===== src/rtl/mas_alu_dispatch.sv =====
// Command FIFO and single-outstanding issue controller in front of mas_alu_top.
// Commands are issued one at a time; a watchdog aborts an issue the ALU never answers.
package mas_alu_pkg;
  typedef enum logic [2:0] {
    MAS_ADD, MAS_SUB, MAS_AND, MAS_OR, MAS_XOR, MAS_SHL, MAS_SHR, MAS_MUL
  } type_mas_alu_cmd;
endpackage

`ifndef MAS_BLEN
`define MAS_BLEN 16
`endif

module mas_alu_dispatch
  import mas_alu_pkg::*;
#(
  parameter int DEPTH   = 4,
  parameter int TAG_W   = 4,
  parameter int TIMEOUT = 255
) (
  input  logic                         clk,
  input  logic                         rst_n,
  input  logic                         in_valid,
  output logic                         in_ready,
  input  type_mas_alu_cmd              in_cmd,
  input  logic [`MAS_BLEN-1:0]         in_op1,
  input  logic [`MAS_BLEN-1:0]         in_op2,
  input  logic [TAG_W-1:0]             in_tag,
  output logic                         mas_alu_req,
  output type_mas_alu_cmd              mas_alu_cmd,
  output logic [`MAS_BLEN-1:0]         mas_alu_op1,
  output logic [`MAS_BLEN-1:0]         mas_alu_op2,
  input  logic [`MAS_BLEN-1:0]         mas_alu_res,
  input  logic                         mas_alu_ready,
  output logic                         out_valid,
  input  logic                         out_ready,
  output logic [`MAS_BLEN-1:0]         out_res,
  output logic [TAG_W-1:0]             out_tag,
  output logic                         out_timeout,
  output logic [$clog2(DEPTH+1)-1:0]   fifo_count
);

  localparam int PTR_W  = $clog2(DEPTH);
  localparam int CNT_W  = $clog2(DEPTH+1);
  localparam int WDOG_W = $clog2(TIMEOUT+1);

  typedef enum logic [1:0] {S_IDLE, S_ISSUE, S_RESP} state_t;

  state_t                state_q, state_d;
  type_mas_alu_cmd       mem_cmd_q [DEPTH];
  logic [`MAS_BLEN-1:0]  mem_op1_q [DEPTH];
  logic [`MAS_BLEN-1:0]  mem_op2_q [DEPTH];
  logic [TAG_W-1:0]      mem_tag_q [DEPTH];
  logic [PTR_W-1:0]      wr_ptr_q, rd_ptr_q;
  logic [CNT_W-1:0]      count_q, count_d;
  logic                  in_ready_q, in_ready_d;
  logic                  req_q, req_d;
  type_mas_alu_cmd       cmd_q, cmd_d;
  logic [`MAS_BLEN-1:0]  op1_q, op1_d, op2_q, op2_d;
  logic [TAG_W-1:0]      tag_q, tag_d;
  logic [WDOG_W-1:0]     wdog_q, wdog_d;
  logic                  out_valid_q, out_valid_d;
  logic [`MAS_BLEN-1:0]  out_res_q, out_res_d;
  logic [TAG_W-1:0]      out_tag_q, out_tag_d;
  logic                  out_timeout_q, out_timeout_d;
  logic                  push, pop;

  assign push = in_valid && in_ready_q;

  always_comb begin
    state_d       = state_q;
    pop           = 1'b0;
    req_d         = req_q;
    cmd_d         = cmd_q;
    op1_d         = op1_q;
    op2_d         = op2_q;
    tag_d         = tag_q;
    wdog_d        = wdog_q;
    out_valid_d   = out_valid_q;
    out_res_d     = out_res_q;
    out_tag_d     = out_tag_q;
    out_timeout_d = out_timeout_q;
    case (state_q)
      S_IDLE: begin
        if (count_q != '0) begin
          pop     = 1'b1;
          cmd_d   = mem_cmd_q[rd_ptr_q];
          op1_d   = mem_op1_q[rd_ptr_q];
          op2_d   = mem_op2_q[rd_ptr_q];
          tag_d   = mem_tag_q[rd_ptr_q];
          req_d   = 1'b1;
          wdog_d  = '0;
          state_d = S_ISSUE;
        end
      end
      S_ISSUE: begin
        // ALU completion takes priority over a watchdog expiry on the same edge
        if (mas_alu_ready) begin
          out_res_d     = mas_alu_res;
          out_tag_d     = tag_q;
          out_timeout_d = 1'b0;
          out_valid_d   = 1'b1;
          req_d         = 1'b0;
          state_d       = S_RESP;
        end else if (wdog_q == WDOG_W'(TIMEOUT-1)) begin
          out_res_d     = '0;
          out_tag_d     = tag_q;
          out_timeout_d = 1'b1;
          out_valid_d   = 1'b1;
          req_d         = 1'b0;
          state_d       = S_RESP;
        end else begin
          wdog_d = wdog_q + 1'b1;
        end
      end
      S_RESP: begin
        if (out_ready) begin
          out_valid_d = 1'b0;
          state_d     = S_IDLE;
        end
      end
      default: state_d = S_IDLE;
    endcase
  end

  always_comb begin
    count_d = count_q;
    if (push && !pop)      count_d = count_q + 1'b1;
    else if (pop && !push) count_d = count_q - 1'b1;
    in_ready_d = (count_d != CNT_W'(DEPTH));
  end

  always_ff @(posedge clk) begin
    if (push) begin
      mem_cmd_q[wr_ptr_q] <= in_cmd;
      mem_op1_q[wr_ptr_q] <= in_op1;
      mem_op2_q[wr_ptr_q] <= in_op2;
      mem_tag_q[wr_ptr_q] <= in_tag;
    end
  end

  always_ff @(posedge clk or negedge rst_n) begin
    if (!rst_n) begin
      state_q       <= S_IDLE;
      wr_ptr_q      <= '0;
      rd_ptr_q      <= '0;
      count_q       <= '0;
      in_ready_q    <= 1'b0;
      req_q         <= 1'b0;
      cmd_q         <= type_mas_alu_cmd'('0);
      op1_q         <= '0;
      op2_q         <= '0;
      tag_q         <= '0;
      wdog_q        <= '0;
      out_valid_q   <= 1'b0;
      out_res_q     <= '0;
      out_tag_q     <= '0;
      out_timeout_q <= 1'b0;
    end else begin
      state_q       <= state_d;
      if (push) wr_ptr_q <= wr_ptr_q + 1'b1;
      if (pop)  rd_ptr_q <= rd_ptr_q + 1'b1;
      count_q       <= count_d;
      in_ready_q    <= in_ready_d;
      req_q         <= req_d;
      cmd_q         <= cmd_d;
      op1_q         <= op1_d;
      op2_q         <= op2_d;
      tag_q         <= tag_d;
      wdog_q        <= wdog_d;
      out_valid_q   <= out_valid_d;
      out_res_q     <= out_res_d;
      out_tag_q     <= out_tag_d;
      out_timeout_q <= out_timeout_d;
    end
  end

  assign in_ready    = in_ready_q;
  assign fifo_count  = count_q;
  assign mas_alu_req = req_q;
  assign mas_alu_cmd = cmd_q;
  assign mas_alu_op1 = op1_q;
  assign mas_alu_op2 = op2_q;
  assign out_valid   = out_valid_q;
  assign out_res     = out_res_q;
  assign out_tag     = out_tag_q;
  assign out_timeout = out_timeout_q;

endmodule


===== config.mk =====
export PLATFORM = ihp-sg13g2
export DESIGN_NAME = mas_alu_dispatch
export DESIGN_NICKNAME = d
export VERILOG_FILES = /design/src/rtl/mas_alu_dispatch.sv
export SDC_FILE = /design/constraint.sdc
export NUM_CORES = 1
export LEC_CHECK = 0
export BUFFER_PORTS_ARGS = -buffer_cell sg13g2_buf_2
export CAP_MARGIN = 25
export CORE_ASPECT_RATIO = 0.8
export CORE_MARGIN = 20
export CORE_UTILIZATION = 35
export CTS_CLUSTER_DIAMETER = 100
export DETAILED_ROUTE_END_ITERATION = 8
export PLACE_DENSITY_LB_ADDON = 0.15
export SLEW_MARGIN = 20
export SYNTH_ARGS = -nofsm -noshare
export SYNTH_HDL_FRONTEND = slang
export SYNTH_SLANG_ARGS = --single-unit

===== constraint.sdc =====
create_clock -name clk -period 1.1 [get_ports clk]
set_input_delay 0 -clock clk [delete_from_list [all_inputs] [get_ports clk]]
set_output_delay 0 -clock clk [all_outputs]
set_load 0.01 [all_outputs]

==> results.toml, run 1 <==
[floorplan]
ioPinCount = 122
die_h_um = 246
die_area_um2 = 73400
core_um2 = 51600
start_util_pct = 36.1
n_tap_cell = 0
num_rows = 53
die_w_um = 298

[place]
dpl.hpwl_um = 24400
portBuffers = 121
dp_cells = 996
finalWeightedCongestion = 0.504
dp_slack_ps = 8.84
place_area_um2 = 21600

[timing]
fin_skew_ps = 8.93
drv_fanout = 0
fin_crit_sh_pct = 96.0
setup_violations = 0
setup_slack_ps = 44.0
relSlewSlack_pct = 88.1
slew_violations = 0
hold_violations = 0
worst_slew_pin_slew_ps = 299
fmaxAchievable_mhz = 947
rsz0062_at_grt = "true"
period_minus_slack_ps = 1060

[power]
ir_drop_mv = 18.0
power_leakage_nw = 1910
powerDensity_nw_per_um2 = 1530

[global_routing]
grt_pass1_wl_um = 51400
antenna_found_initial = 0
track_usage_pct = 6.01
grt_pass1_vias = 7047
grt_max_degree = 9
grt_overflow = 0

[synthesis]
yosysSeqAreaShare_pct = 62.1
synthCells = 671
synth_cell_type_count = 32
synth_compound_area_share_pct = 2.16
syn_area_um2 = 18600
yosys_warnings = 1
synth_comb_area_leader = "multiplexers"
synth_mux_area_share_pct = 27.6
synth.ff_latch_count = 236
postSynthAreaPerCell_um2 = 27.8
synth-simple-area-share_pct = 3.70
synth-xor-area-share_pct = 0.468

[routing]
metal4_wirelength_um = 50
post_drt_wl_per_cell_um = 30.5
drc_errors = 0
drt_iter0_drc = 225
viasPerCell = 5.55
metal3_length_um = 16600
drt-total-wl_um = 33400
drt-metal2-wl_um = 16700
postRouteAntennaNets = 0
vias = 6081
detail_route.first_pass.iterations = 4

[worst_setup_path]
cp.required_ps = 1270
crit_path_start_kind = "flip-flop"
crit_arrival_ps = 1230
crit_type = "reg -> reg"
worst_setup_path_end_kind = "flip-flop"
critPathLaunch = "wdog_q[2]"
r2r_slack_ps = 40
r2r-start = "wdog_q[2]"
cp_max_fo = 7

[cells_and_area]
final_cell_mix = "dfrbpq_1, mux2_1, tiehi, buf_2, dlygate4sd3_1"
design_area_um2 = 24200
multi_input_area_um2 = 6330
fin_nets = 1154
fillerInstances = 2845
area_delta_synth_final_pct = 30.1
n_antenna_cell = 0
final_common_cell = "dfrbpq_1"
regArea_um2 = 11600
drive_gt1_share_pct = 21.3
final_cells = 1095

[cts]
clkLatencyLatePin_ps = 290
cts_max_level = 3
clockBufferDepth = 3
numCtsBuffers = 39
cts-root-buf = "buf_8"
numClockSinks = 236
clkTransAtPathRegs_ps = 30
cts_tree = "built"

[outcome]
status = "finished, final reports clean"

[run]
maxCapViolCount = 0

[min_path]
hold_class = "in -> async"
[power breakdown]
group	internal, mW	switching [mW]	total [mW]
registers	17.6	1.43	19.0
clock network	4.83	2.57	7.40
logic	6.81	3.79	10.6
total	29.2	7.79	37.0
[metrics by stage]
stage	TNS (ps)	util, %	power, mW	hold slack [ps]
3_5_place_dp	0	41.8	29.8	142
4_1_cts	0	46.9	37.4	25.6
5_1_grt	-14.3	46.9	38.8	31.0
2_1_floorplan	0	-	26.1	68.9
6_report	0	46.9	37.0	46.1
3_3_place_gp	0	41.8	29.8	141
[Yosys cell counts (all sizes together)]
master  instances  area share, %
a21oi           6           0.35
o21ai          20           0.97
nand4           3           0.18
nor2b           2          0.097
a221oi          3           0.23
nor4            5           0.29
or4             3           0.23
and2            7           0.34
nor3            4           0.27
tiehi           1          0.039
a22oi           1          0.058
a21o            8           0.55
nor2            8           0.37
nand3b          1          0.068
inv            25           0.73
mux2          201             20
nand3           8           0.39
nand2          25           0.97
xnor2           5           0.39
nand2b          7           0.34
buf            50            3.3
xor2            1          0.078
dfrbpq        236             62
and4            1          0.078
or3             1          0.068
mux4           39            8.0
[final cells by class]
cell class | instances | area share [%]
sequential | 236 | 47.7
tie | 156 | 4.67
timing repair buffer | 277 | 14.0
multi-input combinational | 359 | 26.1
clock inverter | 1 | 0.0449
inverter | 25 | 0.561
clock buffer | 41 | 6.86
[cell families after synthesis]
logic type             count (synthesis)
multiplexers                         240
XOR/XNOR                               6
flip-flops                           236
buffers and inverters                 75
AND/OR/NAND/NOR                       75
AO/OA/AOI/OAI                         38
other                                  1
[metal layers]
metal	track usage [%]	share of wire, %	vias up
Metal5	0	0	-
Metal4	0	0.15	0
Metal3	10.9	50	21
Metal2	13.3	50	2712
Metal1	-	-	3348
[worst max-delay path, cell delays in order (launching register included)]
cell,delay (ps)
dfrbpq_2,190
nand4_1,110
or4_1,250
buf_8,110
a21oi_2,150
a21o_1,150
[flip-flops by register name (all words and copies together) (netlist names)]
register,flops
mem_op1_q,64
mem_op2_q,64
mas_alu_op1,16
mas_alu_op2,16
mem_tag_q,16
out_res,16
mem_cmd_q,12
wdog_q,8
out_tag,4
tag_q,4
fifo_count,3
mas_alu_cmd,3
rd_ptr_q,2
state_q,2
wr_ptr_q,2
in_ready,1
mas_alu_req,1
out_timeout,1
out_valid,1
[final timing paths]
check | end | depth (start not counted)
min in group clk | wdog_q[2] | 4
min reg2reg | out_res[12] | 2
max reg2reg | wdog_q[5] | 5
min | tag_q[2] | 2
max | wdog_q[5] | 5
max in group asynchronous | out_res[8] | 3
[what timing repair did]
action	4_1_cts	5_1_grt
endpoints found under the hold margin	174	0
endpoints found under the setup margin	1	72
resized for setup	2	11
setup buffers	0	1
pin swaps	1	4
hold buffers	56	0
No activity file was read; power rests on OpenSTA's default activity.
==> inputs of run 2 (changes only) <==
==> constraint.sdc (replaced) <==
create_clock -name clk -period 1 [get_ports clk]
set_input_delay 0 -clock clk [delete_from_list [all_inputs] [get_ports clk]]
set_output_delay 0 -clock clk [all_outputs]
set_load 0.01 [all_outputs]
==> run 2 against run 1 <==
The flow now finishes with violations (negative setup slack). Wire length shrank 1.3%. Die area is the same. Register-to-register slack lost 70 ps. Largest power group unchanged. Highest routed layer is now Metal5.
==> results.toml, run 2 (same netlist as run 1, synthesis figures left out) <==
[timing]
fmaxAchievable_mhz = 971
fin_crit_sh_pct = 103
fin_skew_ps = 12.2
drv_fanout = 0
hold-worst-slack_ps = 225
hold_violations = 0
worst_slew_pin_slew_ps = 241
setup_slack_ps = -29.9
setup_violations = 15
setup_tns_ps = -185
period_minus_slack_ps = 1030
rsz0062_at_grt = "true"
slew_violations = 0
relSlewSlack_pct = 90.4

[routing]
postRouteAntennaNets = 0
drt-metal2-wl_um = 16600
metal3_length_um = 16300
drt_iter0_drc = 145
drt-total-wl_um = 32900
vias = 6158
detail_route.first_pass.iterations = 4
viasPerCell = 5.49
metal4_wirelength_um = 46
drc_errors = 0
post_drt_wl_per_cell_um = 29.4

[cells_and_area]
final_util_pct = 48.4
area_delta_synth_final_pct = 34.3
drive_gt1_share_pct = 22.9
fillerInstances = 2781
final_cells = 1122
final_common_cell = "dfrbpq_1"
fin_nets = 1181
multi_input_area_um2 = 6370
regArea_um2 = 11600
final_cell_mix = "dfrbpq_1, mux2_1, tiehi, buf_2, dlygate4sd3_1"
top_regs = "mem_op1_q x64, mem_op2_q x64"
n_antenna_cell = 0

[floorplan]
ioPinCount = 122
die_h_um = 246
core_um2 = 51600
die_w_um = 298
num_rows = 53
n_tap_cell = 0
die_area_um2 = 73400
start_util_pct = 36.1

[place]
dp_cells = 1002
dpl.hpwl_um = 24400
portBuffers = 121
finalWeightedCongestion = 0.519

[cts]
clkLatencyLatePin_ps = 300
cts-root-buf = "buf_8"
cts_tree = "built"
numClockSinks = 236
clockBufferDepth = 3
clkTransAtPathRegs_ps = 30
numCtsBuffers = 39
cts_max_level = 3

[global_routing]
grt_pass1_vias = 7120
track_usage_pct = 5.91
grt_max_degree = 9
antenna_found_initial = 0
grt_pass1_wl_um = 50600
grt_overflow = 0

[outcome]
status = "complete, but fails checks"
violations = "negative setup slack"

[power]
pwr-share-clk_pct = 19.5
power_mw = 41.5
power_leakage_nw = 1890
seqPwrFrac_pct = 50.2
p_int_mw = 32.9
power.net_switching_mw = 8.65
p_sw_share_pct = 20.8
ir_drop_mv = 13.3
powerDensity_nw_per_um2 = 1660
p_comb_share_pct = 30.3

[worst_setup_path]
crit_arrival_ps = 1210
worst_setup_path_end_kind = "flip-flop"
cp.required_ps = 1180
cp_max_fo = 6
crit_type = "reg -> reg"
crit_path_start_kind = "flip-flop"

[min_path]
hold_class = "in -> reg"

[run]
maxCapViolCount = 0
## run 2: what timing repair did
item,4_1_cts,5_1_grt
setup endpoints to repair,81,185
setup buffers,2,17
gates cloned,0,0
hold buffers,59,0
resized for setup,3,47
hold endpoints to repair,177,0
pin swaps,8,10
## run 2: layout make-up
type	instances	share of cell area (%)
flip-flops and latches	236	46.2
multi-input cells	359	25.5
repair buffers	304	16.5
clock buffers	41	6.65
tie cells	156	4.53
inverters	25	0.544
clock inverters	1	0.0435
## run 2: worst paths after layout
check,cells past startpoint,to,slack (ps),from
setup / recovery,6,wdog_q[6],-30,wdog_q[2]
hold / removal,3,out_valid,220,out_ready
setup reg to reg,6,wdog_q[6],-30,wdog_q[2]
hold reg to reg,2,out_res[9],300,out_res[9]
max in group asynchronous,4,mas_alu_op1[3],290,rst_n
min in group asynchronous,2,wdog_q[0],310,rst_n
## run 2: critical path, stage by stage, from the launching register on
cell and delay [ps]:
dfrbpq_1 180, buf_1 120, nand4_1 140, buf_1 140, nor4_2 160, a21o_1 110, a21o_1 60
## run 2: power groups by stage
stage | logic [mW] | registers, mW | clock network, mW
floorplan | 8.15 | 20.7 | 0
global placement | 11.9 | 21.0 | 0
detailed placement | 11.9 | 21.0 | 0
CTS | 12.2 | 20.9 | 8.26
global route | 13.7 | 21.3 | 8.58
finish | 12.6 | 20.9 | 8.10
## run 2: through the flow
stage	worst slack, ps	area, µm²
floorplan	-58.5	19900
global placement	-30.8	21800
detailed placement	-38.9	21800
CTS	-42.0	24400
global route	-119	25000
finish	-29.9	25000
## run 2: per-layer routing
metal   part of all wire (%)  GRT usage, %  vias to the layer above
Metal5                0.0061             0                        -
Metal4                  0.14             0                        2
Metal3                    49          10.7                       17
Metal2                    50          13.1                     2739
Metal1                     -             -                     3400
==> inputs of run 3 (changes only) <==
--- a/config.mk
+++ b/config.mk
@@ -12,6 +12,8 @@
 export CORE_UTILIZATION = 35
 export CTS_CLUSTER_DIAMETER = 100
 export DETAILED_ROUTE_END_ITERATION = 8
+export GPL_ROUTABILITY_DRIVEN = 1
+export GPL_TIMING_DRIVEN = 0
 export PLACE_DENSITY_LB_ADDON = 0.15
 export SLEW_MARGIN = 20
 export SYNTH_ARGS = -nofsm -noshare
==> run 3 against run 2 <==
The run still ends with negative setup slack unresolved. Die area stayed put. Wire length increased by 8.9%. First-iteration DRC count up 25%. Critical endpoint is now mem_cmd_q[0][0]. Largest power group unchanged.
==> results.toml, run 3 (same netlist as run 1, synthesis figures left out) <==
[global_routing]
grt_overflow = 0
grtUsagemetal4_pct = 0
busiest_layer = "Metal2"
track_usage_pct = 6.38
grt_util_metal2_pct = 14.5
antenna_found_initial = 0
grt_max_degree = 9
grt_pass1_vias = 7068
grt_use_metal3_pct = 11.3
grt_pass1_wl_um = 53700

[power]
p_comb_share_pct = 34.3
p_int_mw = 34.9
p_sw_share_pct = 21.1
powerDensity_nw_per_um2 = 1670
pwr-share-clk_pct = 18.4
power_leakage_nw = 1840
power.net_switching_mw = 9.33
ir_drop_mv = 18.0
power_mw = 44.3
seqPwrFrac_pct = 47.3

[cts]
cts-root-buf = "buf_8"
cts_tree = "built"
cts_max_level = 3
clockBufferDepth = 3
clkTransAtPathRegs_ps = 30
clkLatencyLatePin_ps = 290
numClockSinks = 236
numCtsBuffers = 39

[routing]
drt-metal2-wl_um = 18300
vias = 6343
detail_route.first_pass.iterations = 4
postRouteAntennaNets = 0
viasPerCell = 5.48
drc_errors = 0
metal4_wirelength_um = 100
post_drt_wl_per_cell_um = 31.0
drt-total-wl_um = 35900
metal3_length_um = 17400
drt_iter0_drc = 181

[timing]
rsz0062_at_grt = "true"
hold_violations = 0
relSlewSlack_pct = 86.7
fin_crit_sh_pct = 112
slew_violations = 0
period_minus_slack_ps = 1120
setup_slack_ps = -122
worst_slew_pin_slew_ps = 333
drv_fanout = 0
hold-worst-slack_ps = 53.4
fmaxAchievable_mhz = 891
fin_skew_ps = 7.32
setup_violations = 198

[cells_and_area]
drive_gt1_share_pct = 26.4
area_delta_synth_final_pct = 42.5
fin_nets = 1216
final_common_cell = "dfrbpq_1"
top_regs = "mem_op1_q x64, mem_op2_q x64"
design_area_um2 = 26500
fillerInstances = 2645
final_cell_mix = "dfrbpq_1, mux2_1, tiehi, buf_2, buf_16"
n_antenna_cell = 0
regArea_um2 = 11600
multi_input_area_um2 = 6380

[floorplan]
die_area_um2 = 73400
n_tap_cell = 0
die_w_um = 298
num_rows = 53
core_um2 = 51600
start_util_pct = 36.1
ioPinCount = 122
die_h_um = 246

[worst_setup_path]
crit_type = "reg -> reg"
crit_path_start_kind = "flip-flop"
worst-path-buf-inv = 6
critical_path.max_stage_delay_ps = 190
crit_chain = "buf_2 > nand2_2 > buf_8 > nor3_2 > buf_8 > buf_16 > buf_16 > buf_16 > mux2_1"
crit_arrival_ps = 1290
worst_setup_path_end_kind = "flip-flop"
cp.required_ps = 1170
cpMostUsedCell = "buf_16"
cp_max_fo = 8
cpLargestDelayFamily = "buffers and inverters"
r2r_slack_ps = -120
cp_slowest_cell = "dfrbpq_2"

[run]
maxCapViolCount = 0

[outcome]
status = "complete, but fails checks"
violations = "negative setup slack"

[place]
portBuffers = 121
finalWeightedCongestion = 0.517
dpl.hpwl_um = 25200
dp_slack_ps = -829
place_area_um2 = 21300

[min_path]
hold_class = "in -> reg"
## run 3: path summary, 6_finish.rpt
check | depth (start not counted) | start | endpoint
max | 9 | in_ready | mem_cmd_q[0][0]
min | 5 | in_valid | wr_ptr_q[0]
max reg2reg | 9 | in_ready | mem_cmd_q[0][0]
min reg2reg | 2 | out_res[12] | out_res[12]
max in group asynchronous | 5 | rst_n | mas_alu_op1[15]
min in group asynchronous | 2 | rst_n | out_timeout
## run 3: routing by layer
metal,vias up,share of wire [%]
Metal5,-,0
Metal1,3473,-
Metal4,0,0.28
Metal2,2851,51
Metal3,19,49
## run 3: power by group through the flow
stage	sequential [mW]	combinational (mW)	clock, mW
after floorplan	20.7	8.15	0
after global placement	21.0	11.0	0
after detailed placement	21.0	11.4	0
after CTS	21.0	14.8	8.26
after global routing	21.4	16.3	8.61
final	20.9	15.2	8.14
## run 3: area by class of cell
class / instances / area share (%)
plain buffers: 35 / 3.36
multi-input cells: 359 / 24.0
repair buffers: 304 / 17.9
flip-flops and latches: 236 / 43.6
tie cells: 156 / 4.26
clock buffers: 41 / 6.27
clock inverters: 1 / 0.0410
inverters: 25 / 0.513
## run 3: per-stage QoR
step	utilization [%]	setup TNS (ps)	std cells
floorplan	-	-490	826
global placement	40.6	-57530	947
detailed placement	41.2	-99540	992
CTS	50.6	-16740	1139
global route	51.4	-25900	1157
finish	51.4	-13100	1157
## run 3: worst register-to-register path, stage delays in order, from the launching register on
cell,delay (ps)
dfrbpq_2,190
buf_2,70
nand2_2,50
buf_8,80
nor3_2,120
buf_8,120
buf_16,70
buf_16,70
buf_16,70
mux2_1,160
## run 3: timing repair
item / 4_1_cts / 5_1_grt
gates resized for setup: 201 / 54
pin swaps: 20 / 18
setup buffers: 54 / 33
hold buffers: 58 / 0
endpoints found under the setup margin: 231 / 229
endpoints found under the hold margin: 175 / 0
